File: src/rtl/uart_pkg.sv
// Shared UART definitions, used by the transmitter now and by the receiver later.
//   tx_state_e  : transmit frame FSM states
//   OVERSAMPLE  : baud oversample ratio (ticks per bit)
//   UART_DIV_W  : default divisor width
//   parity_bit(): parity over a data byte, even or odd
package uart_pkg;

  localparam int unsigned OVERSAMPLE = 16;
  localparam int unsigned UART_DIV_W = 16;

  typedef enum logic [2:0] {
    StIdle,
    StStart,
    StData,
    StParity,
    StStop
  } tx_state_e;

  // Bits of data above the frame width must be zero on entry.
  function automatic logic parity_bit(input logic [7:0] data, input logic odd);
    return (^data) ^ odd;
  endfunction

endpackage

File: src/rtl/uart_baud_gen.sv
// 16x oversample baud prescaler, shared between UART TX and RX.
// Ports:
//   clk, rst_n : UART clock, asynchronous active-low reset
//   clr        : synchronous clear; reloads the prescaler so the next tick is
//                exactly divisor cycles away
//   divisor    : baud divisor; 0 behaves as 1; sampled only at reload
//   tick16     : one-cycle pulse at 16x the baud rate (registered)
module uart_baud_gen
  import uart_pkg::*;
#(
  parameter int unsigned DIV_W = UART_DIV_W
) (
  input  logic             clk,
  input  logic             rst_n,
  input  logic             clr,
  input  logic [DIV_W-1:0] divisor,
  output logic             tick16
);

  logic [DIV_W-1:0] cnt_q, cnt_d;
  logic [DIV_W-1:0] reload;
  logic             tick_q;

  always_comb begin
    reload = (divisor == '0) ? '0 : divisor - DIV_W'(1);
    if (clr || cnt_q == '0) begin
      cnt_d = reload;
    end else begin
      cnt_d = cnt_q - DIV_W'(1);
    end
  end

  // The tick is the registered "counter is zero" flag: it matches cnt_q == 0
  // everywhere except straight out of reset, where it stays low.
  always_ff @(posedge clk or negedge rst_n) begin
    if (!rst_n) begin
      cnt_q  <= '0;
      tick_q <= 1'b0;
    end else begin
      cnt_q  <= cnt_d;
      tick_q <= (cnt_d == '0);
    end
  end

  assign tick16 = tick_q;

endmodule

File: src/rtl/uart_tx_core.sv
// UART transmitter: valid/ready byte input, serialised onto txd as
// start + DATA_BITS (LSB first) + optional parity + 1 or 2 stop bits.
// Build option: define UART_TX_PARITY_EN to honour parity_en/parity_odd;
// without it those ports are ignored and frames carry no parity bit.
// Ports:
//   clk, rst_n         : UART clock, asynchronous active-low reset
//   divisor            : baud = f_clk / (16 * divisor)
//   tx_data, tx_valid  : byte to send and its valid
//   tx_ready           : high in idle; a byte is taken on valid && ready
//   parity_en/odd      : parity enable and sense, latched per frame
//   two_stop           : two stop bits, latched per frame
//   txd                : registered serial output, idle high
//   busy               : frame in progress
//   tick16             : 16x oversample pulse, exported for debug/RX reuse
module uart_tx_core
  import uart_pkg::*;
#(
  parameter int unsigned DATA_BITS = 8,
  parameter int unsigned DIV_W     = UART_DIV_W
) (
  input  logic             clk,
  input  logic             rst_n,
  input  logic [DIV_W-1:0] divisor,
  input  logic [7:0]       tx_data,
  input  logic             tx_valid,
  output logic             tx_ready,
  input  logic             parity_en,
  input  logic             parity_odd,
  input  logic             two_stop,
  output logic             txd,
  output logic             busy,
  output logic             tick16
);

  localparam logic [3:0] OsLast  = 4'(OVERSAMPLE - 1);
  localparam logic [2:0] BitLast = 3'(DATA_BITS - 1);

  tx_state_e            state_q, state_d;
  logic [3:0]           os_q, os_d;
  logic [2:0]           bit_q, bit_d;
  logic                 stop2_q, stop2_d;
  logic [DATA_BITS-1:0] shreg_q, shreg_d;
  logic                 txd_q, txd_d;
  logic                 two_stop_q;
  logic                 accept;
  logic                 bit_end;
  logic                 par_en_eff;
  logic                 par_bit;

  uart_baud_gen #(
    .DIV_W (DIV_W)
  ) u_baud_gen (
    .clk     (clk),
    .rst_n   (rst_n),
    .clr     (accept),
    .divisor (divisor),
    .tick16  (tick16)
  );

`ifdef UART_TX_PARITY_EN
  logic par_en_q;
  logic par_q;
  logic [7:0] data_masked;

  assign data_masked = 8'(tx_data[DATA_BITS-1:0]);

  // Parity is computed at accept time so the frame is independent of later
  // changes on tx_data.
  always_ff @(posedge clk or negedge rst_n) begin
    if (!rst_n) begin
      par_en_q <= 1'b0;
      par_q    <= 1'b0;
    end else if (accept) begin
      par_en_q <= parity_en;
      par_q    <= parity_bit(data_masked, parity_odd);
    end
  end

  assign par_en_eff = par_en_q;
  assign par_bit    = par_q;
`else
  logic unused_parity_cfg;
  assign unused_parity_cfg = parity_en ^ parity_odd;
  assign par_en_eff        = 1'b0;
  assign par_bit           = 1'b0;
`endif

  always_ff @(posedge clk or negedge rst_n) begin
    if (!rst_n) begin
      two_stop_q <= 1'b0;
    end else if (accept) begin
      two_stop_q <= two_stop;
    end
  end

  assign bit_end = tick16 && (os_q == OsLast);

  always_comb begin
    state_d = state_q;
    os_d    = os_q;
    bit_d   = bit_q;
    stop2_d = stop2_q;
    shreg_d = shreg_q;
    txd_d   = txd_q;
    accept  = 1'b0;

    if (state_q != StIdle && tick16) begin
      os_d = os_q + 4'd1;
    end

    unique case (state_q)
      StIdle: begin
        txd_d = 1'b1;
        if (tx_valid) begin
          accept  = 1'b1;
          state_d = StStart;
          txd_d   = 1'b0;
          os_d    = '0;
          bit_d   = '0;
          stop2_d = 1'b0;
          shreg_d = tx_data[DATA_BITS-1:0];
        end
      end
      StStart: begin
        if (bit_end) begin
          state_d = StData;
          txd_d   = shreg_q[0];
        end
      end
      StData: begin
        if (bit_end) begin
          if (bit_q == BitLast) begin
            if (par_en_eff) begin
              state_d = StParity;
              txd_d   = par_bit;
            end else begin
              state_d = StStop;
              txd_d   = 1'b1;
            end
          end else begin
            bit_d   = bit_q + 3'd1;
            shreg_d = shreg_q >> 1;
            txd_d   = shreg_q[1];
          end
        end
      end
      StParity: begin
        if (bit_end) begin
          state_d = StStop;
          txd_d   = 1'b1;
        end
      end
      StStop: begin
        txd_d = 1'b1;
        if (bit_end) begin
          // Second stop bit reuses the oversample counter for another 16 ticks.
          if (two_stop_q && !stop2_q) begin
            stop2_d = 1'b1;
          end else begin
            state_d = StIdle;
          end
        end
      end
      default: begin
        state_d = StIdle;
        txd_d   = 1'b1;
      end
    endcase
  end

  always_ff @(posedge clk or negedge rst_n) begin
    if (!rst_n) begin
      state_q <= StIdle;
      os_q    <= '0;
      bit_q   <= '0;
      stop2_q <= 1'b0;
      shreg_q <= '0;
      txd_q   <= 1'b1;
    end else begin
      state_q <= state_d;
      os_q    <= os_d;
      bit_q   <= bit_d;
      stop2_q <= stop2_d;
      shreg_q <= shreg_d;
      txd_q   <= txd_d;
    end
  end

  assign txd      = txd_q;
  assign tx_ready = (state_q == StIdle);
  assign busy     = ~tx_ready;

endmodule

File: config.mk
export PLATFORM = asap7
export DESIGN_NAME = uart_tx_core
export DESIGN_NICKNAME = d
export VERILOG_FILES = /design/src/rtl/uart_pkg.sv /design/src/rtl/uart_baud_gen.sv /design/src/rtl/uart_tx_core.sv
export SDC_FILE = /design/constraint.sdc
export NUM_CORES = 1
export LEC_CHECK = 0
export BUFFER_PORTS_ARGS = -buffer_cell BUFx2_ASAP7_75t_R
export CAP_MARGIN = 20
export CELL_PAD_IN_SITES_DETAIL_PLACEMENT = 0
export CELL_PAD_IN_SITES_GLOBAL_PLACEMENT = 2
export CORE_MARGIN = 1
export CORE_UTILIZATION = 40
export CORNER = WC
export CTS_BUF_LIST = BUFx8_ASAP7_75t_R
export DETAILED_ROUTE_END_ITERATION = 10
export GPL_TIMING_DRIVEN = 1
export PLACE_DENSITY = 0.92
export REMOVE_ABC_BUFFERS = 1
export SYNTH_ARGS = -nofsm -noshare
export SYNTH_HDL_FRONTEND = slang
export SYNTH_SLANG_ARGS = --single-unit
File: constraint.sdc
# times in ps, capacitances in fF
create_clock -name clk -period 680 [get_ports clk]
set_input_delay 136 -clock clk [delete_from_list [all_inputs] [get_ports clk]]
set_output_delay 136 -clock clk [all_outputs]
set_load 1 [all_outputs]
File: asap7_excerpts/config.mk
# From asap7/config.mk (excerpt)
# The design's config.mk overrides what is set with ?=.
export DONT_USE_CELLS          = *x1p*_ASAP7* *xp*_ASAP7*
export DONT_USE_CELLS          += SDF* ICG*
export PLACE_DENSITY ?= 0.60
export MIN_ROUTING_LAYER       ?= M2
export MIN_CLK_ROUTING_LAYER   ?= M4
export MAX_ROUTING_LAYER       ?= M7
File: asap7_excerpts/tech.lef
# From asap7/lef/asap7_tech_1x_201209.lef (excerpt)
LAYER M1
  TYPE ROUTING ;
  DIRECTION VERTICAL ;
  PITCH 0.036 ;
  WIDTH 0.018 ;
END M1
LAYER M2
  TYPE ROUTING ;
  DIRECTION HORIZONTAL ;
  WIDTH 0.018 ;
  PITCH 0.045 0.036 ;
END M2
LAYER M3
  TYPE ROUTING ;
  DIRECTION VERTICAL ;
  PITCH 0.036 ;
  WIDTH 0.018 ;
END M3
LAYER M4
  TYPE ROUTING ;
  DIRECTION HORIZONTAL ;
  PITCH 0.048 ;
  WIDTH 0.024 ;
END M4
LAYER M5
  TYPE ROUTING ;
  DIRECTION VERTICAL ;
  PITCH 0.048 ;
  WIDTH 0.024 ;
END M5
LAYER M6
  TYPE ROUTING ;
  DIRECTION HORIZONTAL ;
  PITCH 0.064 ;
  WIDTH 0.032 ;
END M6
LAYER M7
  TYPE ROUTING ;
  DIRECTION VERTICAL ;
  PITCH 0.064 ;
  WIDTH 0.032 ;
  TYPE ROUTING ;
  DIRECTION VERTICAL ;
END M7
# From asap7/lef/asap7sc7p5t_28_R_1x_220121a.lef (excerpt)
SITE asap7sc7p5t
  CLASS CORE ;
  SIZE 0.054 BY 0.270 ;
END asap7sc7p5t
File: asap7_excerpts/setRC.tcl
# From asap7/setRC.tcl (excerpt)
# kohm/um and fF/um, for estimates until the routed wires are extracted.
set_layer_rc -layer M2 -resistance 4.62311E-02 -capacitance 1.84542E-01
set_layer_rc -layer M3 -resistance 3.63251E-02 -capacitance 1.53955E-01
set_layer_rc -layer M4 -resistance 2.03083E-02 -capacitance 1.89434E-01
set_layer_rc -layer M5 -resistance 1.93005E-02 -capacitance 1.71593E-01
set_layer_rc -layer M6 -resistance 1.18619E-02 -capacitance 1.76146E-01
set_layer_rc -layer M7 -resistance 1.25311E-02 -capacitance 1.47030E-01
set_wire_rc -signal -resistance 3.23151E-02 -capacitance 1.73323E-01
set_wire_rc -clock -resistance 5.13971E-02 -capacitance 1.44549E-01
File: asap7_excerpts/cells.lib
/* Parts of the Liberty data used for synthesis and timing (excerpt, values as in the source). It
   holds, for a selection of cell families, the type with the most total area after synthesis (run
   1). It also covers part of the worst setup path after synthesis (run 1). Some of that path's arcs
   have their delay table, with only the index points near the path's slews and loads. Of an arc's
   conditions, only those that set its delay on the path are kept. All files have the units and
   conditions of the first. Other cells, attributes and tables are omitted. */
/* asap7/lib/NLDM/asap7sc7p5t_AO_RVT_SS_nldm_211120.lib.gz */
library (asap7sc7p5t_AO_RVT_SS_nldm_211120) {
  delay_model : table_lookup;
  capacitive_load_unit (1,ff);
  leakage_power_unit : "1pW";
  time_unit : "1ps";
  voltage_unit : "1V";
  input_threshold_pct_fall : 50;
  input_threshold_pct_rise : 50;
  nom_temperature : 100;
  nom_voltage : 0.63;
  output_threshold_pct_fall : 50;
  output_threshold_pct_rise : 50;
  slew_lower_threshold_pct_fall : 10;
  slew_lower_threshold_pct_rise : 10;
  slew_upper_threshold_pct_fall : 90;
  slew_upper_threshold_pct_rise : 90;
  operating_conditions (PVT_0P63V_100C) {
    process : 1;
    temperature : 100;
    voltage : 0.63;
  }
  lu_table_template (delay_template_7x7_x1) {
    variable_1 : input_net_transition;
    variable_2 : total_output_net_capacitance;
  }
  cell (AO21x1_ASAP7_75t_R) {
    area : 0.08748;
    leakage_power () {
      value : 1595.57;
    }
    pin (Y) {
      direction : output;
      function : "(A1 * A2) + (B)";
      max_capacitance : 46.08;
    }
    pin (A1) {
      direction : input;
      capacitance : 0.514506;
    }
    pin (A2) {
      direction : input;
      capacitance : 0.528252;
    }
    pin (B) {
      direction : input;
      capacitance : 0.529141;
    }
  }
  cell (AO32x1_ASAP7_75t_R) {
    area : 0.11664;
    pin (Y) {
      direction : output;
      function : "(A1 * A2 * A3) + (B1 * B2)";
      max_capacitance : 46.08;
      timing () {
        related_pin : "B1";
        timing_sense : positive_unate;
        timing_type : combinational;
        when : "(A1 * A2 * !A3 * B2)";
        cell_fall (delay_template_7x7_x1) {
          index_1 ("10, 20");
          index_2 ("0.72, 1.44");
          values ( \
            "43.5939, 48.8593", \
            "46.2675, 51.5442" \
          );
        }
      }
    }
    pin (A1) {
      direction : input;
      capacitance : 0.466978;
    }
    pin (A2) {
      direction : input;
      capacitance : 0.382854;
    }
    pin (A3) {
      direction : input;
      capacitance : 0.431154;
    }
    pin (B1) {
      direction : input;
      capacitance : 0.415392;
    }
    pin (B2) {
      direction : input;
      capacitance : 0.373094;
    }
  }
}
/* asap7/lib/NLDM/asap7sc7p5t_OA_RVT_SS_nldm_211120.lib.gz */
library (asap7sc7p5t_OA_RVT_SS_nldm_211120) {
  lu_table_template (delay_template_7x7_x1) {
    variable_1 : input_net_transition;
    variable_2 : total_output_net_capacitance;
  }
  cell (OA21x2_ASAP7_75t_R) {
    area : 0.10206;
    pin (Y) {
      direction : output;
      function : "(A1 * B) + (A2 * B)";
      max_capacitance : 92.16;
      timing () {
        related_pin : "A2";
        timing_sense : positive_unate;
        timing_type : combinational;
        cell_fall (delay_template_7x7_x1) {
          index_1 ("10, 20, 40");
          index_2 ("1.44, 2.88, 5.76");
          values ( \
            "37.5115, 42.8057, 51.4947", \
            "40.2472, 45.5464, 54.2292", \
            "46.4492, 51.7218, 60.1648" \
          );
        }
      }
    }
    pin (A1) {
      direction : input;
      capacitance : 0.513005;
    }
    pin (A2) {
      direction : input;
      capacitance : 0.542924;
    }
    pin (B) {
      direction : input;
      capacitance : 0.531608;
    }
  }
}
/* asap7/lib/NLDM/asap7sc7p5t_SEQ_RVT_SS_nldm_220123.lib */
library (asap7sc7p5t_SEQ_RVT_SS_nldm_220123) {
  cell (DFFASRHQNx1_ASAP7_75t_R) {
    area : 0.37908;
    leakage_power () {
      value : 4004.39;
    }
    pin (QN) {
      direction : output;
      function : "IQN";
      max_capacitance : 46.08;
    }
    pin (CLK) {
      direction : input;
      capacitance : 0.433982;
    }
    pin (D) {
      direction : input;
      capacitance : 0.527811;
    }
    pin (RESETN) {
      direction : input;
      capacitance : 0.704025;
    }
    pin (SETN) {
      direction : input;
      capacitance : 1.02641;
    }
    ff (IQN,IQNN) {
      clear : "!SETN";
      clocked_on : "CLK";
      next_state : "!D";
      preset : "!RESETN";
    }
  }
}
/* asap7/lib/NLDM/asap7sc7p5t_SIMPLE_RVT_SS_nldm_211120.lib.gz */
library (asap7sc7p5t_SIMPLE_RVT_SS_nldm_211120) {
  lu_table_template (delay_template_7x7_x1) {
    variable_1 : input_net_transition;
    variable_2 : total_output_net_capacitance;
  }
  cell (AND4x2_ASAP7_75t_R) {
    area : 0.11664;
    pin (Y) {
      direction : output;
      function : "(A * B * C * D)";
      max_capacitance : 92.16;
      timing () {
        related_pin : "D";
        timing_sense : positive_unate;
        timing_type : combinational;
        cell_rise (delay_template_7x7_x1) {
          index_1 ("10, 20, 40");
          index_2 ("1.44, 2.88, 5.76");
          values ( \
            "53.3875, 60.7908, 72.8452", \
            "55.3168, 62.7108, 74.7944", \
            "58.718, 66.1273, 78.1732" \
          );
        }
      }
    }
    pin (A) {
      direction : input;
      capacitance : 0.551918;
    }
    pin (B) {
      direction : input;
      capacitance : 0.510145;
    }
    pin (C) {
      direction : input;
      capacitance : 0.506516;
    }
    pin (D) {
      direction : input;
      capacitance : 0.524189;
    }
  }
  cell (NAND2x1_ASAP7_75t_R) {
    area : 0.08748;
    leakage_power () {
      value : 1019.9;
    }
    pin (Y) {
      direction : output;
      function : "(!A) + (!B)";
      max_capacitance : 46.08;
    }
    pin (A) {
      direction : input;
      capacitance : 0.924899;
    }
    pin (B) {
      direction : input;
      capacitance : 0.924444;
    }
  }
  cell (OR4x1_ASAP7_75t_R) {
    area : 0.10206;
    pin (Y) {
      direction : output;
      function : "(A) + (B) + (C) + (D)";
      max_capacitance : 46.08;
      timing () {
        related_pin : "C";
        timing_sense : positive_unate;
        timing_type : combinational;
        cell_fall (delay_template_7x7_x1) {
          index_1 ("5, 10, 20, 40");
          index_2 ("0.72, 1.44");
          values ( \
            "55.8305, 62.1563", \
            "56.8317, 63.1459", \
            "58.7006, 65.0076", \
            "62.1578, 68.4598" \
          );
        }
      }
    }
    pin (A) {
      direction : input;
      capacitance : 0.553988;
    }
    pin (B) {
      direction : input;
      capacitance : 0.50988;
    }
    pin (C) {
      direction : input;
      capacitance : 0.505853;
    }
    pin (D) {
      direction : input;
      capacitance : 0.524946;
    }
  }
  cell (XNOR2x2_ASAP7_75t_R) {
    area : 0.16038;
    leakage_power () {
      value : 3279.96;
    }
    pin (Y) {
      direction : output;
      function : "(A * B) + (!A * !B)";
      max_capacitance : 92.16;
    }
    pin (A) {
      direction : input;
      capacitance : 0.902191;
    }
    pin (B) {
      direction : input;
      capacitance : 0.858791;
    }
  }
}
# [Word level (Yosys, flattened, before mapping)]
# Index checks and enable logic that the tools add are counted.
[totals] reg_bits=38 input_bits=30
[classes] eq_ne=15 bitwise=1 reduce_logical=16 add_sub_neg=4 mux=33
[op_table] op="16-bit logical NOT" n=3
[op_table] op="16-bit 2-to-1 mux" n=2
[op_table] op="16-bit by 1-bit subtractor with 16-bit output, second input constant" n=2
[op_table] op="3-bit 2-to-1 mux" n=10
[op_table] op="8-bit 2-to-1 mux" n=3
[op_table] op="2-bit != test, second input constant" n=9
[op_table] op="8-bit one-hot mux with 2 select lines" n=1
[op_table] op="3-bit one-hot mux with 5 select lines" n=1
[op_table] op="4-bit 2-to-1 mux" n=3
[op_table] op="1-bit 2-to-1 mux" n=10
[op_table] op="4-bit AND reduction" n=2
[op_table] op="7-bit AND reduction" n=1
[op_table] op="3-bit by 2-bit == test with 1-bit output, second input constant" n=2
[op_table] op="3-bit == test, second input constant" n=2
[op_table] op="3-bit one-hot mux with 2 select lines" n=1
[op_table] op="4-bit by 1-bit adder with 4-bit output, second input constant" n=1
[op_table] op="4-bit == test, second input constant" n=1
[op_table] op="1-bit one-hot mux with 4 select lines" n=1
[op_table] op="2-bit nonzero test" n=2
[op_table] op="3-bit by 1-bit adder with 3-bit output, second input constant" n=1
[op_table] op="3-bit by 1-bit == test with 1-bit output, second input constant" n=1
[op_table] op="1-bit logical AND" n=3
[op_table] op="3-bit logical NOT" n=1
[op_table] op="3-bit AND reduction" n=1
[op_table] op="other kinds (5)" n=5

# [Depth between registers and ports, before layout]
# Gate-level depths: netlist (run 1).
[depth] word_depth=5 depth_mapped=12

# [Hierarchy]
# Synthesis (run 1) repeated with hierarchy kept, for this count alone.
[unflattened] hier_cells=273 hier_area_um2=39.381
[by_module_without_submodules] mod="uart_baud_gen" area_per_inst_um2=20.543 cells_each=142 instances=1
[by_module_without_submodules] mod="uart_tx_core" area_per_inst_um2=18.837 cells_each=131 instances=1

# [Least setup slack after synthesis (run 1)]
# Ideal clock, no wire load.
[synth_path] path_kind="input-to-reg" start="input divisor[1]" end="register u_baud_gen.tick_q (netlist: u_baud_gen.tick16)" n_path_buf=2 setup_ps=36.0 t_arrival_ps=534.7 setup_slack_ps=109.3 path_stages=9 cell_sequence="OR4x2 -> OR2x2 -> BUFx6f -> OR4x1 -> OA21x2 -> AO32x1 -> BUFx6f -> NOR3x1 -> AND4x2"
[synth_between] elab_chain_cells=4 elab_cells_between_ends=5 cone_classes="add/sub (1); mux (2); reduce/logical (2)"
[synth_lines] item="start, declared" line_no="uart_tx_core.sv:23" source="input logic [DIV_W-1:0] divisor,"
[synth_lines] item="16-bit by 1-bit subtractor with 16-bit output / 16-bit logical NOT (equally long branches)" line_no="uart_baud_gen.sv:25" source="reload = (divisor == '0) ? '0 : divisor - DIV_W'(1);"
[synth_lines] item="16-bit 2-to-1 mux *" line_no="uart_baud_gen.sv:25"
[synth_lines] item="16-bit 2-to-1 mux *" line_no="uart_baud_gen.sv:26" source="if (clr || cnt_q == '0) begin"
[synth_lines] item="via u_baud_gen.cnt_d[15]" line_no="uart_baud_gen.sv:20" source="logic [DIV_W-1:0] cnt_q, cnt_d;"
[synth_lines] item="16-bit logical NOT *" line_no="uart_baud_gen.sv:41" source="tick_q <= (cnt_d == '0);"
[synth_lines] item="end signal, assigned" line_no="uart_baud_gen.sv:41"
[synth_lines] item="end, declared" line_no="uart_baud_gen.sv:22" source="logic tick_q;"
# The timed path passes the listed nets; every way through them passes the cells marked *.
# A chain may end at the register's enable or synchronous reset.

# [Worst setup path after layout (run 1)]
[layout_path] start="register state_q[2]" end="register u_baud_gen.tick_q (netlist: u_baud_gen.tick16)"
[layout_between] elab_chain_cells=5
[layout_lines] item="start, declared" line_no="uart_tx_core.sv:38" source="tx_state_e state_q, state_d;"
[layout_lines] item="start signal, assigned" line_no="uart_tx_core.sv:173" source="state_q <= StIdle;"
[layout_lines] item="start signal, assigned" line_no="uart_tx_core.sv:180" source="state_q <= state_d;"
[layout_lines] item="3-bit logical NOT" line_no="uart_tx_core.sv:111" source="unique case (state_q)"
[layout_lines] item="1-bit 2-to-1 mux" line_no="uart_tx_core.sv:111"
[layout_lines] item="1-bit logical OR" line_no="uart_baud_gen.sv:26"
[layout_lines] item="16-bit 2-to-1 mux" line_no="uart_baud_gen.sv:26"
[layout_lines] item="16-bit logical NOT" line_no="uart_baud_gen.sv:41"
# No other way between the ends.

# [The excerpt's cells in the synthesized netlist (run 1)]
[synth_cells_by_type] lib_cell="DFFASRHQNx1" n=38 total_area_um2=14.405
[synth_cells_by_type] lib_cell="XNOR2x2" n=14 total_area_um2=2.245
[synth_cells_by_type] lib_cell="NAND2x1" n=23 total_area_um2=2.012
[synth_cells_by_type] lib_cell="AO21x1" n=19 total_area_um2=1.662
[synth_cells_by_type] lib_cell="OA21x2" n=12 total_area_um2=1.225
[synth_cells_by_type] lib_cell="OR4x1" n=5 total_area_um2=0.510
[synth_cells_by_type] lib_cell="AO32x1" n=4 total_area_um2=0.467
[synth_cells_by_type] lib_cell="AND4x2" n=2 total_area_um2=0.233
[synth_cells_by_type] lib_cell="types not in the excerpt (29)" n=149 total_area_um2=14.434
[synth_cells_by_type] lib_cell="all cells" n=266 total_area_um2=37.194

# [Slew, load and delay along the worst setup path after synthesis (run 1)]
# Ideal clock, no wire load.
[synth_path_start] path_kind="input-to-reg" port_arrival_ps=136.0
[synth_arcs] lib_cell="OR4x2" pins="D to Y" edge_in_out="fall to fall" input_slew_ps=0.0 fanout=7 load_cap_fF=3.59 arc_delay_ps=79.6 t_out_ps=215.6
[synth_arcs] lib_cell="OR2x2" pins="A to Y" edge_in_out="fall to fall" input_slew_ps=39.7 fanout=1 load_cap_fF=1.12 arc_delay_ps=43.1 t_out_ps=258.6
[synth_arcs] lib_cell="BUFx6f" pins="A to Y" edge_in_out="fall to fall" input_slew_ps=16.2 fanout=8 load_cap_fF=5.34 arc_delay_ps=30.4 t_out_ps=289.0
[synth_arcs] lib_cell="OR4x1" pins="C to Y" edge_in_out="fall to fall" input_slew_ps=16.3 fanout=2 load_cap_fF=1.32 arc_delay_ps=63.2 t_out_ps=352.2
[synth_arcs] lib_cell="OA21x2" pins="A2 to Y" edge_in_out="fall to fall" input_slew_ps=28.8 fanout=1 load_cap_fF=0.42 arc_delay_ps=39.2 t_out_ps=391.4
[synth_arcs] lib_cell="AO32x1" pins="B1 to Y" edge_in_out="fall to fall" input_slew_ps=12.9 fanout=1 load_cap_fF=1.12 arc_delay_ps=47.3 t_out_ps=438.7
[synth_arcs] lib_cell="BUFx6f" pins="A to Y" edge_in_out="fall to fall" input_slew_ps=22.6 fanout=2 load_cap_fF=1.72 arc_delay_ps=28.3 t_out_ps=467.0
[synth_arcs] lib_cell="NOR3x1" pins="B to Y" edge_in_out="fall to rise" input_slew_ps=10.5 fanout=1 load_cap_fF=0.52 arc_delay_ps=17.0 t_out_ps=484.0
[synth_arcs] lib_cell="AND4x2" pins="D to Y" edge_in_out="rise to rise" input_slew_ps=20.3 fanout=1 load_cap_fF=0.53 arc_delay_ps=50.7 t_out_ps=534.7
[synth_capture] t_arrival_ps=534.7 required_ps=644.0 setup_slack_ps=109.3

==> metrics, run 1 <==
status complete, no violations; Row Count 35; largest net degree at the start of global routing 31; final RePlAce weighted congestion 0.533; setup ws final 104 ps; Leak Pwr 0.424 uW; overall routed net length 624 microns; Synth area leader DFFASRHQNx1; fmax 1.74 GHz; vias in the first global route 2381; DRT antenna net count 0; Cell Area, Synth 37.2 sq um; Crit. End Element register; Worst Path Max Fanout 11; Root Buffer BUFx8; slew margin rel. 37.7%; CP Data Arrival Time 614 ps; Seq/Total Area, Yosys 38.7%; slew at the pin with the worst max-slew slack 199 ps; WP buf/inv 3; final instance area 42.8 sq um; Async SR Flop Fraction 100%; main area contributors after synthesis DFFASRHQNx1 (39%), XNOR2x2 (6.0%), NAND2x1 (5.4%), AO21x1 (4.5%), OA211x2 (3.8%); pre-CTS setup slack 72.7 ps; DR WL/cell 1.56 microns; DP HPWL 502 microns; M2 wire length 254 microns; hold_buf cts 0; CP startpoint kind register; Synth warnings 1; I/O pins 34; post-CTS resize count 0; top cell type's share of synthesized area 38.7%; Synth Instances 266; GRT overflow 0; Max Cap Violations 0; Synth Register Bits 38; Post-DP Area 41.6 sq um; post-CTS setup buffer count 0; ys flop type DFFASRHQNx1; Global Route Usage Sum 5.93%; Max clock buf depth 2; via density per instance 6.27; ANT cells 0; die height 11.6 microns; Final nets 358; share of cells above drive strength 1 32.2%; H-Tree Depth 2; TritonCTS clock tree built; final hold vios 0; Yosys cell types 37; Total Die Area 136 sq um; crit path kind register to register; first-pass GRT wire length 1060 microns; CP top delay family simple AND/OR/NAND/NOR gates; number of fill cells 483; commonest non-fill, non-tap cells in the layout DFFASRHQNx1 (38), TIEHIx1 (38), BUFx2 (33); Tmin final 576 ps; DR vias 2500; pwr dens 3540 nW/um^2; RSZ-0062 raised after global routing no; Area Growth Syn to Fin 15.1%; Slowest-stage cell, CP DFFASRHQNx1; Core Region 90.8 sq um; TritonCTS Buffers 5; initial DRC count 59; Clock transition at path regs 23 ps; period utilization 84.7%; clock skew 3.02 ps; setup TNS 0 ps; Initial Util 40.9%; Overall Power 152 uW; Sink Count 38; syn avg cell area 0.140 sq um; IO buf count 31; routed length on M3 307 microns; setup violators final 0; Die W 11.6 microns; routed wl M4 42 microns; Hold Crit Class primary input to asynchronous set/reset pin; Pre-antenna DRT Iters 3; worst path cell trace INVx2 > OR2x2 > INVx6 > NAND2x2 > BUFx2 > OA211x2 > AO32x1 > NOR2x1 > AND4x1 > AND4x2; crit-path max cell delay 115 ps; worst skew pair latency 67 ps; critical path required time 718 ps; Peak VDD IR 1.15 mV; Final Max Slew Viols 0; drt drc 0
-- metrics by stage --
stage	cells	hold slack (ps)	util, %
after floorplan	288	79.1	-
after global placement	391	82.0	45.8
after detailed placement	391	82.5	45.8
after CTS	399	66.8	47.1
after global routing	399	65.7	47.1
final	399	66.0	47.1
-- cell usage after synthesis (2+ instances only) --
| library cell | number |
|---|---|
| INVx1 | 23 |
| BUFx2 | 8 |
| AO32x1 | 4 |
| AND4x2 | 2 |
| OAI21x1 | 10 |
| AND2x2 | 7 |
| AND3x1 | 12 |
| AND4x1 | 10 |
| OA211x2 | 12 |
| OR2x2 | 8 |
| DFFASRHQNx1 | 38 |
| BUFx6f | 5 |
| NOR2x1 | 9 |
| AND5x1 | 3 |
| OR3x1 | 10 |
| NAND2x2 | 2 |
| OR4x1 | 5 |
| OA21x2 | 12 |
| AOI21x1 | 9 |
| OR4x2 | 2 |
| AO21x1 | 19 |
| XNOR2x2 | 14 |
| AOI22x1 | 6 |
| NAND2x1 | 23 |
-- metal layers --
layer  track usage [%]  part of all wire [%]  up-vias
M1                   -                     -     1022
M5                2.17                   3.0        0
M4                1.66                   6.7       18
M3                11.8                    49       92
M6                   0                     0        0
M7                   0                     0        -
M2                13.3                    41     1368
-- registers in the layout, summed over array words and instances, names as in the netlist --
register,count
u_baud_gen.cnt_q,16
two_stop_q,1
shreg_q,8
state_q,3
txd,1
u_baud_gen.tick16,1
bit_q,3
os_q,4
stop2_q,1
-- cells by family (layout without fill, tap and decap cells) --
group	count (synthesis)	in the layout	synth area share, %
flip-flops	38	38	38.7
AND/OR/NAND/NOR	98	98	25.2
buffers and inverters	40	66	7.64
AO/OA/AOI/OAI	74	74	21.9
XOR/XNOR	15	15	6.47
other	1	38	0.118
-- worst reg2reg max path, delay by kind of cell (launching register included) --
kind / cells / stage delay (ps)
and+or+nand+nor: 5 / 199
AOI/OAI and AO/OA: 2 / 122
DFF: 1 / 115
buffers and inverters: 3 / 112
-- power breakdown --
part / switching, uW / internal (uW)
sequential: 9.02 / 52.6
clock: 17.8 / 24.3
combinational: 20.4 / 27.0
-- path summary, 6_finish.rpt --
| path | slack [ps] | endpoint | start | cells after the start |
|---|---|---|---|---|
| worst min-delay path | 66 | shreg_q[2] | rst_n | 1 |
| worst min register to register | 82 | shreg_q[4] | shreg_q[4] | 1 |
| max in group asynchronous | 470 | os_q[1] | rst_n | 2 |
| worst max-delay path | 104 | u_baud_gen.tick16 | state_q[2] | 10 |
| worst max register to register | 104 | u_baud_gen.tick16 | state_q[2] | 10 |
| min in group clk | 82 | shreg_q[4] | shreg_q[4] | 1 |
-- layout make-up --
type	instances	area, sq um	area share [%]
timing repair buffer	33	2.41	5.62
tap	70	2.04	4.77
clock inverter	2	0.146	0.341
multi-input combinational	187	19.9	46.5
sequential	38	14.4	33.7
inverter	25	1.18	2.76
tie	38	1.66	3.88
clock buffer	6	1.05	2.45
Note: power is estimated with default switching activity, not from simulation.
==> run 2, diff against run 1 <==
--- a/config.mk
+++ b/config.mk
@@ -5,17 +5,18 @@
 export SDC_FILE = /design/constraint.sdc
 export NUM_CORES = 1
 export LEC_CHECK = 0
+export ABC_AREA = 1
 export BUFFER_PORTS_ARGS = -buffer_cell BUFx2_ASAP7_75t_R
 export CAP_MARGIN = 20
 export CELL_PAD_IN_SITES_DETAIL_PLACEMENT = 0
 export CELL_PAD_IN_SITES_GLOBAL_PLACEMENT = 2
 export CORE_MARGIN = 1
-export CORE_UTILIZATION = 40
+export CORE_UTILIZATION = 36
 export CORNER = WC
 export CTS_BUF_LIST = BUFx8_ASAP7_75t_R
 export DETAILED_ROUTE_END_ITERATION = 10
 export GPL_TIMING_DRIVEN = 1
-export PLACE_DENSITY = 0.92
+export PLACE_DENSITY = 0.9
 export REMOVE_ABC_BUFFERS = 1
 export SYNTH_ARGS = -nofsm -noshare
 export SYNTH_HDL_FRONTEND = slang
==> constraint.sdc (replaced) <==
# times in ps, capacitances in fF
create_clock -name clk -period 489 [get_ports clk]
set_input_delay 97.8 -clock clk [delete_from_list [all_inputs] [get_ports clk]]
set_output_delay 97.8 -clock clk [all_outputs]
set_load 1 [all_outputs]
==> metrics, run 2 <==
status complete, no violations; Final Max Slew Viols 0 (unchanged); Total Die Area 163 sq um (+20%); overall routed net length 723 microns (+16%); CP Data Arrival Time 513 ps (-101 ps); hold_buf cts 0 (unchanged); Area Growth Syn to Fin 23.5%; worst path cell trace NAND2x1 > NOR2x1 > AND2x2 > AOI21x1 > BUFx6f > OAI21x1 > NAND2x1 > NAND2x1 > NOR2x1 > NAND3x1 > NOR2x2; Peak VDD IR 4.22 mV (+270%); top-count cell post-synth NAND2x1; hold slack 54.3 ps (-11.7 ps); CP startpoint kind register; CP Launch Point u_baud_gen.cnt_q[7]; crit path kind register to register; DP HPWL 596 microns (+19%); largest net degree at the start of global routing 23 (-26%); routed length on M3 376 microns (+22%); Synth Instances 328 (+23%); clock skew 3.71 ps (+0.686 ps); commonest non-fill, non-tap cell in the layout BUFx2; Global Route Usage Sum 5.61% (-0.32 points); H-Tree Depth 2 (unchanged); initial DRC count 23 (-61%); routed wl M4 43 microns (+2.4%); DR WL/cell 1.40 microns (-10%); crit-path max cell delay 98 ps (-17 ps); Slowest-stage cell, CP DFFASRHQNx1; via density per instance 5.54 (-12%); setup violators final 0 (unchanged); Async SR Flop Fraction 100% (unchanged); Crit. End Element register; Cell Area, Synth 41.8 sq um (+12%); slew at the pin with the worst max-slew slack 153 ps (-47.0 ps); Final nets 466 (+30%); DRT antenna net count 0 (unchanged); Commonest cells post-synth NAND2x1 (52), NOR2x1 (51), INVx1 (41), DFFASRHQNx1 (38), OAI21x1 (30); Synth Register Bits 38 (unchanged); Synth warnings 1 (unchanged); ys flop type DFFASRHQNx1; worst skew pair latency 68 ps (about the same); GRT overflow 0 (unchanged); max reg flops 16 (unchanged); final RePlAce weighted congestion 0.541 (+1.5%); slew margin rel. 52.3% (+15 points); Finished Layout Cells 515 (+29%); Hold Crit Class primary input to asynchronous set/reset pin; ANT cells 0 (unchanged); main area contributors after synthesis DFFASRHQNx1 (34%), NAND2x1 (11%), NOR2x1 (11%), OAI21x1 (8.4%), AO21x1 (4.6%); period utilization 97.0% (+12 points); TritonCTS clock tree built; reg-to-reg startpoint u_baud_gen.cnt_q[7]; Max clock buf depth 2 (unchanged); Root Buffer BUFx8; Largest regs u_baud_gen.cnt_q x16, shreg_q x8, os_q x4; TritonCTS Buffers 5 (unchanged); Max Cap Violations 0 (unchanged); commonest non-fill, non-tap cells in the layout BUFx2 (65), NAND2x1 (52), NOR2x1 (51); critical path required time 527 ps (-191 ps); Pre-antenna DRT Iters 3 (unchanged); Clock transition at path regs 24 ps (about the same); DR vias 2851 (+14%); syn avg cell area 0.127 sq um (-8.9%); Synth area leader DFFASRHQNx1; IO buf count 31 (unchanged); die height 12.8 microns (+9.7%); Core Region 113 sq um (+25%); Tmin final 475 ps (-101 ps); setup ws final 14.4 ps (-89.5 ps); RSZ-0062 raised after global routing yes; drt drc 0 (unchanged); Leak Pwr 0.480 uW (+13%); Die W 12.8 microns (+9.7%); largest reg by FF count u_baud_gen.cnt_q; pwr dens 9020 nW/um^2 (+150%); Yosys cell types 31 (-16%); fmax 2.11 GHz (+21%); M2 wire length 289 microns (+14%); I/O pins 34 (unchanged); Sink Count 38 (unchanged); vias in the first global route 2816 (+18%); first-pass GRT wire length 1210 microns (+13%); top cell type's share of synthesized area 34.5% (-4.3 points); Seq/Total Area, Yosys 34.5% (-4.3 points); Row Count 39 (+11%); Inst Count DP 498 (+27%); Worst Path Max Fanout 5 (-6); CP dominant cell by count NAND2x1; final hold vios 0 (unchanged); Initial Util 36.9% (-4.0 points); pre-CTS setup slack -13.3 ps (-86.0 ps); share of cells above drive strength 1 28.6% (-3.6 points)
==> run 2: changes by cell type after synthesis, moves of 6 or more <==
cell     previous run  this run
INVx1              23        41
OR2x2               8         1
XNOR2x2            14         3
NOR2x1              9        51
OA211x2            12         1
NOR3x1              1         7
NAND2x1            23        52
OAI21x1            10        30
AND4x1             10         1
OR3x1              10         4
XOR2x2              1         9
==> run 2: area by class of cell <==
| class | instances | area, sq um |
|---|---|---|
| fillers | 627 | 61.6 |
| multi-input cells | 239 | 24.7 |
| flip-flops and latches | 38 | 14.4 |
| repair buffers | 71 | 5.38 |
| well taps | 78 | 2.27 |
| inverters | 43 | 1.98 |
| tie cells | 38 | 1.66 |
| clock buffers | 6 | 1.05 |
| clock inverters | 2 | 0.146 |
==> run 2: kinds of logic after synthesis <==
family	count (synthesis)	share of synthesized area (%)
xor+xnor	12	4.61
buf+inv	50	6.32
flops	38	34.5
simple gates	150	34.6
compound gates	77	19.9
other cells	1	0.105
==> run 2: critical path: cells and delay by family (launching register included) <==
kind                   cells  cell delay [ps]
flip-flops                 1               98
AO/OA/AOI/OAI              2               68
buffers and inverters      1               47
AND/OR/NAND/NOR            8              229
==> run 2: repair_timing <==
action | 4_1_cts | 5_1_grt
resized for setup | 2 | 3
endpoints found under the setup margin | 1 | 6
gates cloned | 0 | 1
pin swaps | 1 | 7
setup buffers | 0 | 8
==> run 2: where the power goes <==
group	internal [uW]	switching [uW]	total [uW]	leakage [uW]
Sequential	112	21.9	134	0.0864
Clock	33.8	24.8	58.6	0.0219
Combinational	123	149	273	0.372
Total	269	196	465	0.480
==> run 2: path summary, 6_finish.rpt <==
check,slack (ps),depth (start not counted),endpoint
setup / recovery,14,11,u_baud_gen.tick16
hold / removal,54,1,stop2_q
setup reg to reg,14,11,u_baud_gen.tick16
hold reg to reg,83,1,bit_q[2]
max in group asynchronous,312,2,bit_q[2]
min in group clk,62,2,two_stop_q
==> run 2: per-stage QoR <==
stage	setup TNS (ps)	cell area (sq um)	power, uW	util [%]
4_1_cts	0	50.9	461	45.0
5_1_grt	-5.07	51.6	488	45.6
2_1_floorplan	-397	42.7	346	-
3_3_place_gp	-0.264	49.6	397	43.9
6_report	0	51.6	465	45.6
3_5_place_dp	-13.3	49.6	400	43.9
==> run 2: per-layer routing <==
metal  global-route usage, %  vias up  share of wire [%]
M1                         -     1217                  -
M7                         0        -                  0
M4                      1.89       16                5.9
M2                      12.2     1542                 40
M5                      1.28        0                1.8
M6                         0        0                  0
M3                      11.9       76                 52
==> run 3, diff against run 2 <==
--- a/config.mk
+++ b/config.mk
@@ -5,13 +5,12 @@
 export SDC_FILE = /design/constraint.sdc
 export NUM_CORES = 1
 export LEC_CHECK = 0
-export ABC_AREA = 1
 export BUFFER_PORTS_ARGS = -buffer_cell BUFx2_ASAP7_75t_R
 export CAP_MARGIN = 20
 export CELL_PAD_IN_SITES_DETAIL_PLACEMENT = 0
 export CELL_PAD_IN_SITES_GLOBAL_PLACEMENT = 2
 export CORE_MARGIN = 1
-export CORE_UTILIZATION = 36
+export CORE_UTILIZATION = 37
 export CORNER = WC
 export CTS_BUF_LIST = BUFx8_ASAP7_75t_R
 export DETAILED_ROUTE_END_ITERATION = 10
==> metrics, run 3 (synthesis results as in run 1) <==
CP startpoint kind register; initial DRC count 47 (+100%); I/O pins 34 (unchanged); Initial Util 38.3% (+1.4 points); Tmin final 494 ps (+19.6 ps); largest net degree at the start of global routing 28 (+22%); DP HPWL 567 microns (-4.9%); share of cells above drive strength 1 46.6% (+18 points); Power Internal 167 uW (-38%); Root Buffer BUFx8; power share of the clock group 24.1% (+12 points); Post-DP Area 47.0 sq um (-5.3%); Overall Power 241 uW (-48%); P_sw 73.3 uW (-63%); Final Max Slew Viols 0 (unchanged); setup ws final -5.11 ps (-19.6 ps); Inst Count DP 466 (-6.4%); Reg power frac 33.0% (+4.2 points); vias in the first global route 2749 (-2.4%); final RePlAce weighted congestion 0.535 (-1.2%); number of fill cells 530 (-15%); Clock transition at path regs 23 ps (about the same); slew at the pin with the worst max-slew slack 187 ps (+34.2 ps); slew margin rel. 41.7% (-11 points); Highest Signal Layer M5; R2R cell count 7 (-4); ANT cells 0 (unchanged); first-pass GRT wire length 1150 microns (-4.4%); Area Growth Syn to Fin 32.8%; Total Die Area 145 sq um (-11%); crit path kind register to register; via density per instance 5.92 (+7.0%); DR WL/cell 1.45 microns (+3.6%); Leak Pwr 0.541 uW (+13%); largest reg by FF count u_baud_gen.cnt_q; combinational share of power 42.9% (-16 points); Worst Path Max Fanout 4 (-1); Row Count 36 (-7.7%); Max Cap Violations 0 (unchanged); DRT antenna net count 0 (unchanged); RSZ-0062 raised after global routing yes; switching part of the total power 30.5% (-12 points); M2 wire length 263 microns (-9.0%); clock skew 2.80 ps (-0.905 ps); pwr dens 4870 nW/um^2 (-46%); IO buf count 31 (unchanged); Max clock buf depth 2 (unchanged); period utilization 101% (+4.0 points); Finished Layout Cells 484 (-6.0%); GRT overflow 0 (unchanged); Core Region 97.1 sq um (-14%); die height 12.0 microns (-5.8%); routed wl M4 58 microns (+35%); Final nets 441 (-5.4%); failing checks negative setup slack; DR vias 2866 (+0.53%); Largest regs u_baud_gen.cnt_q x16, shreg_q x8, os_q x4; max reg flops 16 (unchanged); final instance area 49.4 sq um (-4.2%); commonest non-fill, non-tap cell in the layout BUFx2; setup violators final 1 (+1); end-of-flow core utilization 50.9% (+5.3 points); critical path required time 528 ps (about the same); overall routed net length 704 microns (-2.6%); TritonCTS Buffers 5 (unchanged); H-Tree Depth 2 (unchanged); Die W 12.0 microns (-5.8%); fmax 2.02 GHz (-4.0%); final hold vios 0 (unchanged); Peak VDD IR 1.66 mV (-61%); Pre-antenna DRT Iters 2 (-1); Global Route Usage Sum 5.89% (+0.28 points); Hold Crit Class primary input to asynchronous set/reset pin; worst skew pair latency 67 ps (about the same); status finished with violations; drt drc 0 (unchanged); commonest non-fill, non-tap cells in the layout BUFx2 (109), DFFASRHQNx1 (38), TIEHIx1 (38); Crit. End Element register; CP Data Arrival Time 533 ps (+20 ps); TritonCTS clock tree built; routed length on M3 369 microns (-1.9%); Sink Count 38 (unchanged)
-- run 3: cell types whose count changed in the layout (fill, tap and decap cells not counted), sizes merged, moves of 18 or more --
cell	previous run	this run
OAI21	30	10
NAND2	58	25
INV	45	27
NOR2	54	9
BUF	77	122
-- run 3: through the flow --
step                setup slack (ps)  hold WS [ps]  TNS (ps)
floorplan                      -78.9          55.0     -78.9
detailed placement             -43.8          82.6     -43.8
global placement               -43.1          81.4     -43.1
finish                         -5.11          63.5     -5.11
global route                   -15.4          68.4     -16.4
CTS                            -12.0          66.2     -12.0
-- run 3: layout make-up --
cell class | instances | area [sq um] | area share (%)
clock buffers | 6 | 1.05 | 2.12
clock inverters | 2 | 0.146 | 0.295
inverters | 25 | 1.18 | 2.39
multi-input cells | 187 | 20.3 | 41.0
flip-flops and latches | 38 | 14.4 | 29.2
well taps | 72 | 2.10 | 4.25
tie cells | 38 | 1.66 | 3.36
repair buffers | 116 | 8.62 | 17.4
-- run 3: worst paths after layout --
| check | start | to | slack, ps |
|---|---|---|---|
| worst min register to register | shreg_q[4] | shreg_q[4] | 82 |
| worst max register to register | u_baud_gen.cnt_q[0] | u_baud_gen.tick16 | -5 |
| min in group clk | two_stop | two_stop_q | 79 |
| worst min-delay path | rst_n | shreg_q[2] | 63 |
| worst max-delay path | u_baud_gen.cnt_q[0] | u_baud_gen.tick16 | -5 |
| max in group asynchronous | rst_n | u_baud_gen.cnt_q[11] | 299 |
-- run 3: power by group through the flow --
stage / logic [uW] / registers (uW) / clock network [uW]
3_3_place_gp: 93.6 / 81.1 / 0
2_1_floorplan: 55.4 / 85.6 / 0
6_report: 103 / 79.5 / 58.0
5_1_grt: 108 / 80.2 / 60.9
4_1_cts: 95.4 / 80.0 / 59.0
3_5_place_dp: 94.4 / 81.3 / 0
-- run 3: metal layers --
layer	GRT usage, %	vias up
M7	0	-
M6	0	0
M5	1.26	0
M4	1.82	14
M3	12.9	111
M2	12.5	1553
M1	-	1188
-- run 3: worst max-delay path, stage by stage, from the launching register on --
cell and delay, ps:
DFFASRHQNx1 95, AND4x2 69, AND4x2 65, AND4x1 51, XNOR2x2 58, AOI22x1 26, AND4x1 49, AND4x2 50
-- run 3: what timing repair did --
item                                    4_1_cts  5_1_grt
gates resized for setup                       2        6
pin swaps                                     7       11
setup buffers                                 2        8
endpoints found under the setup margin        1        1
hold endpoints to repair                      0        0
hold buffers                                  0        0
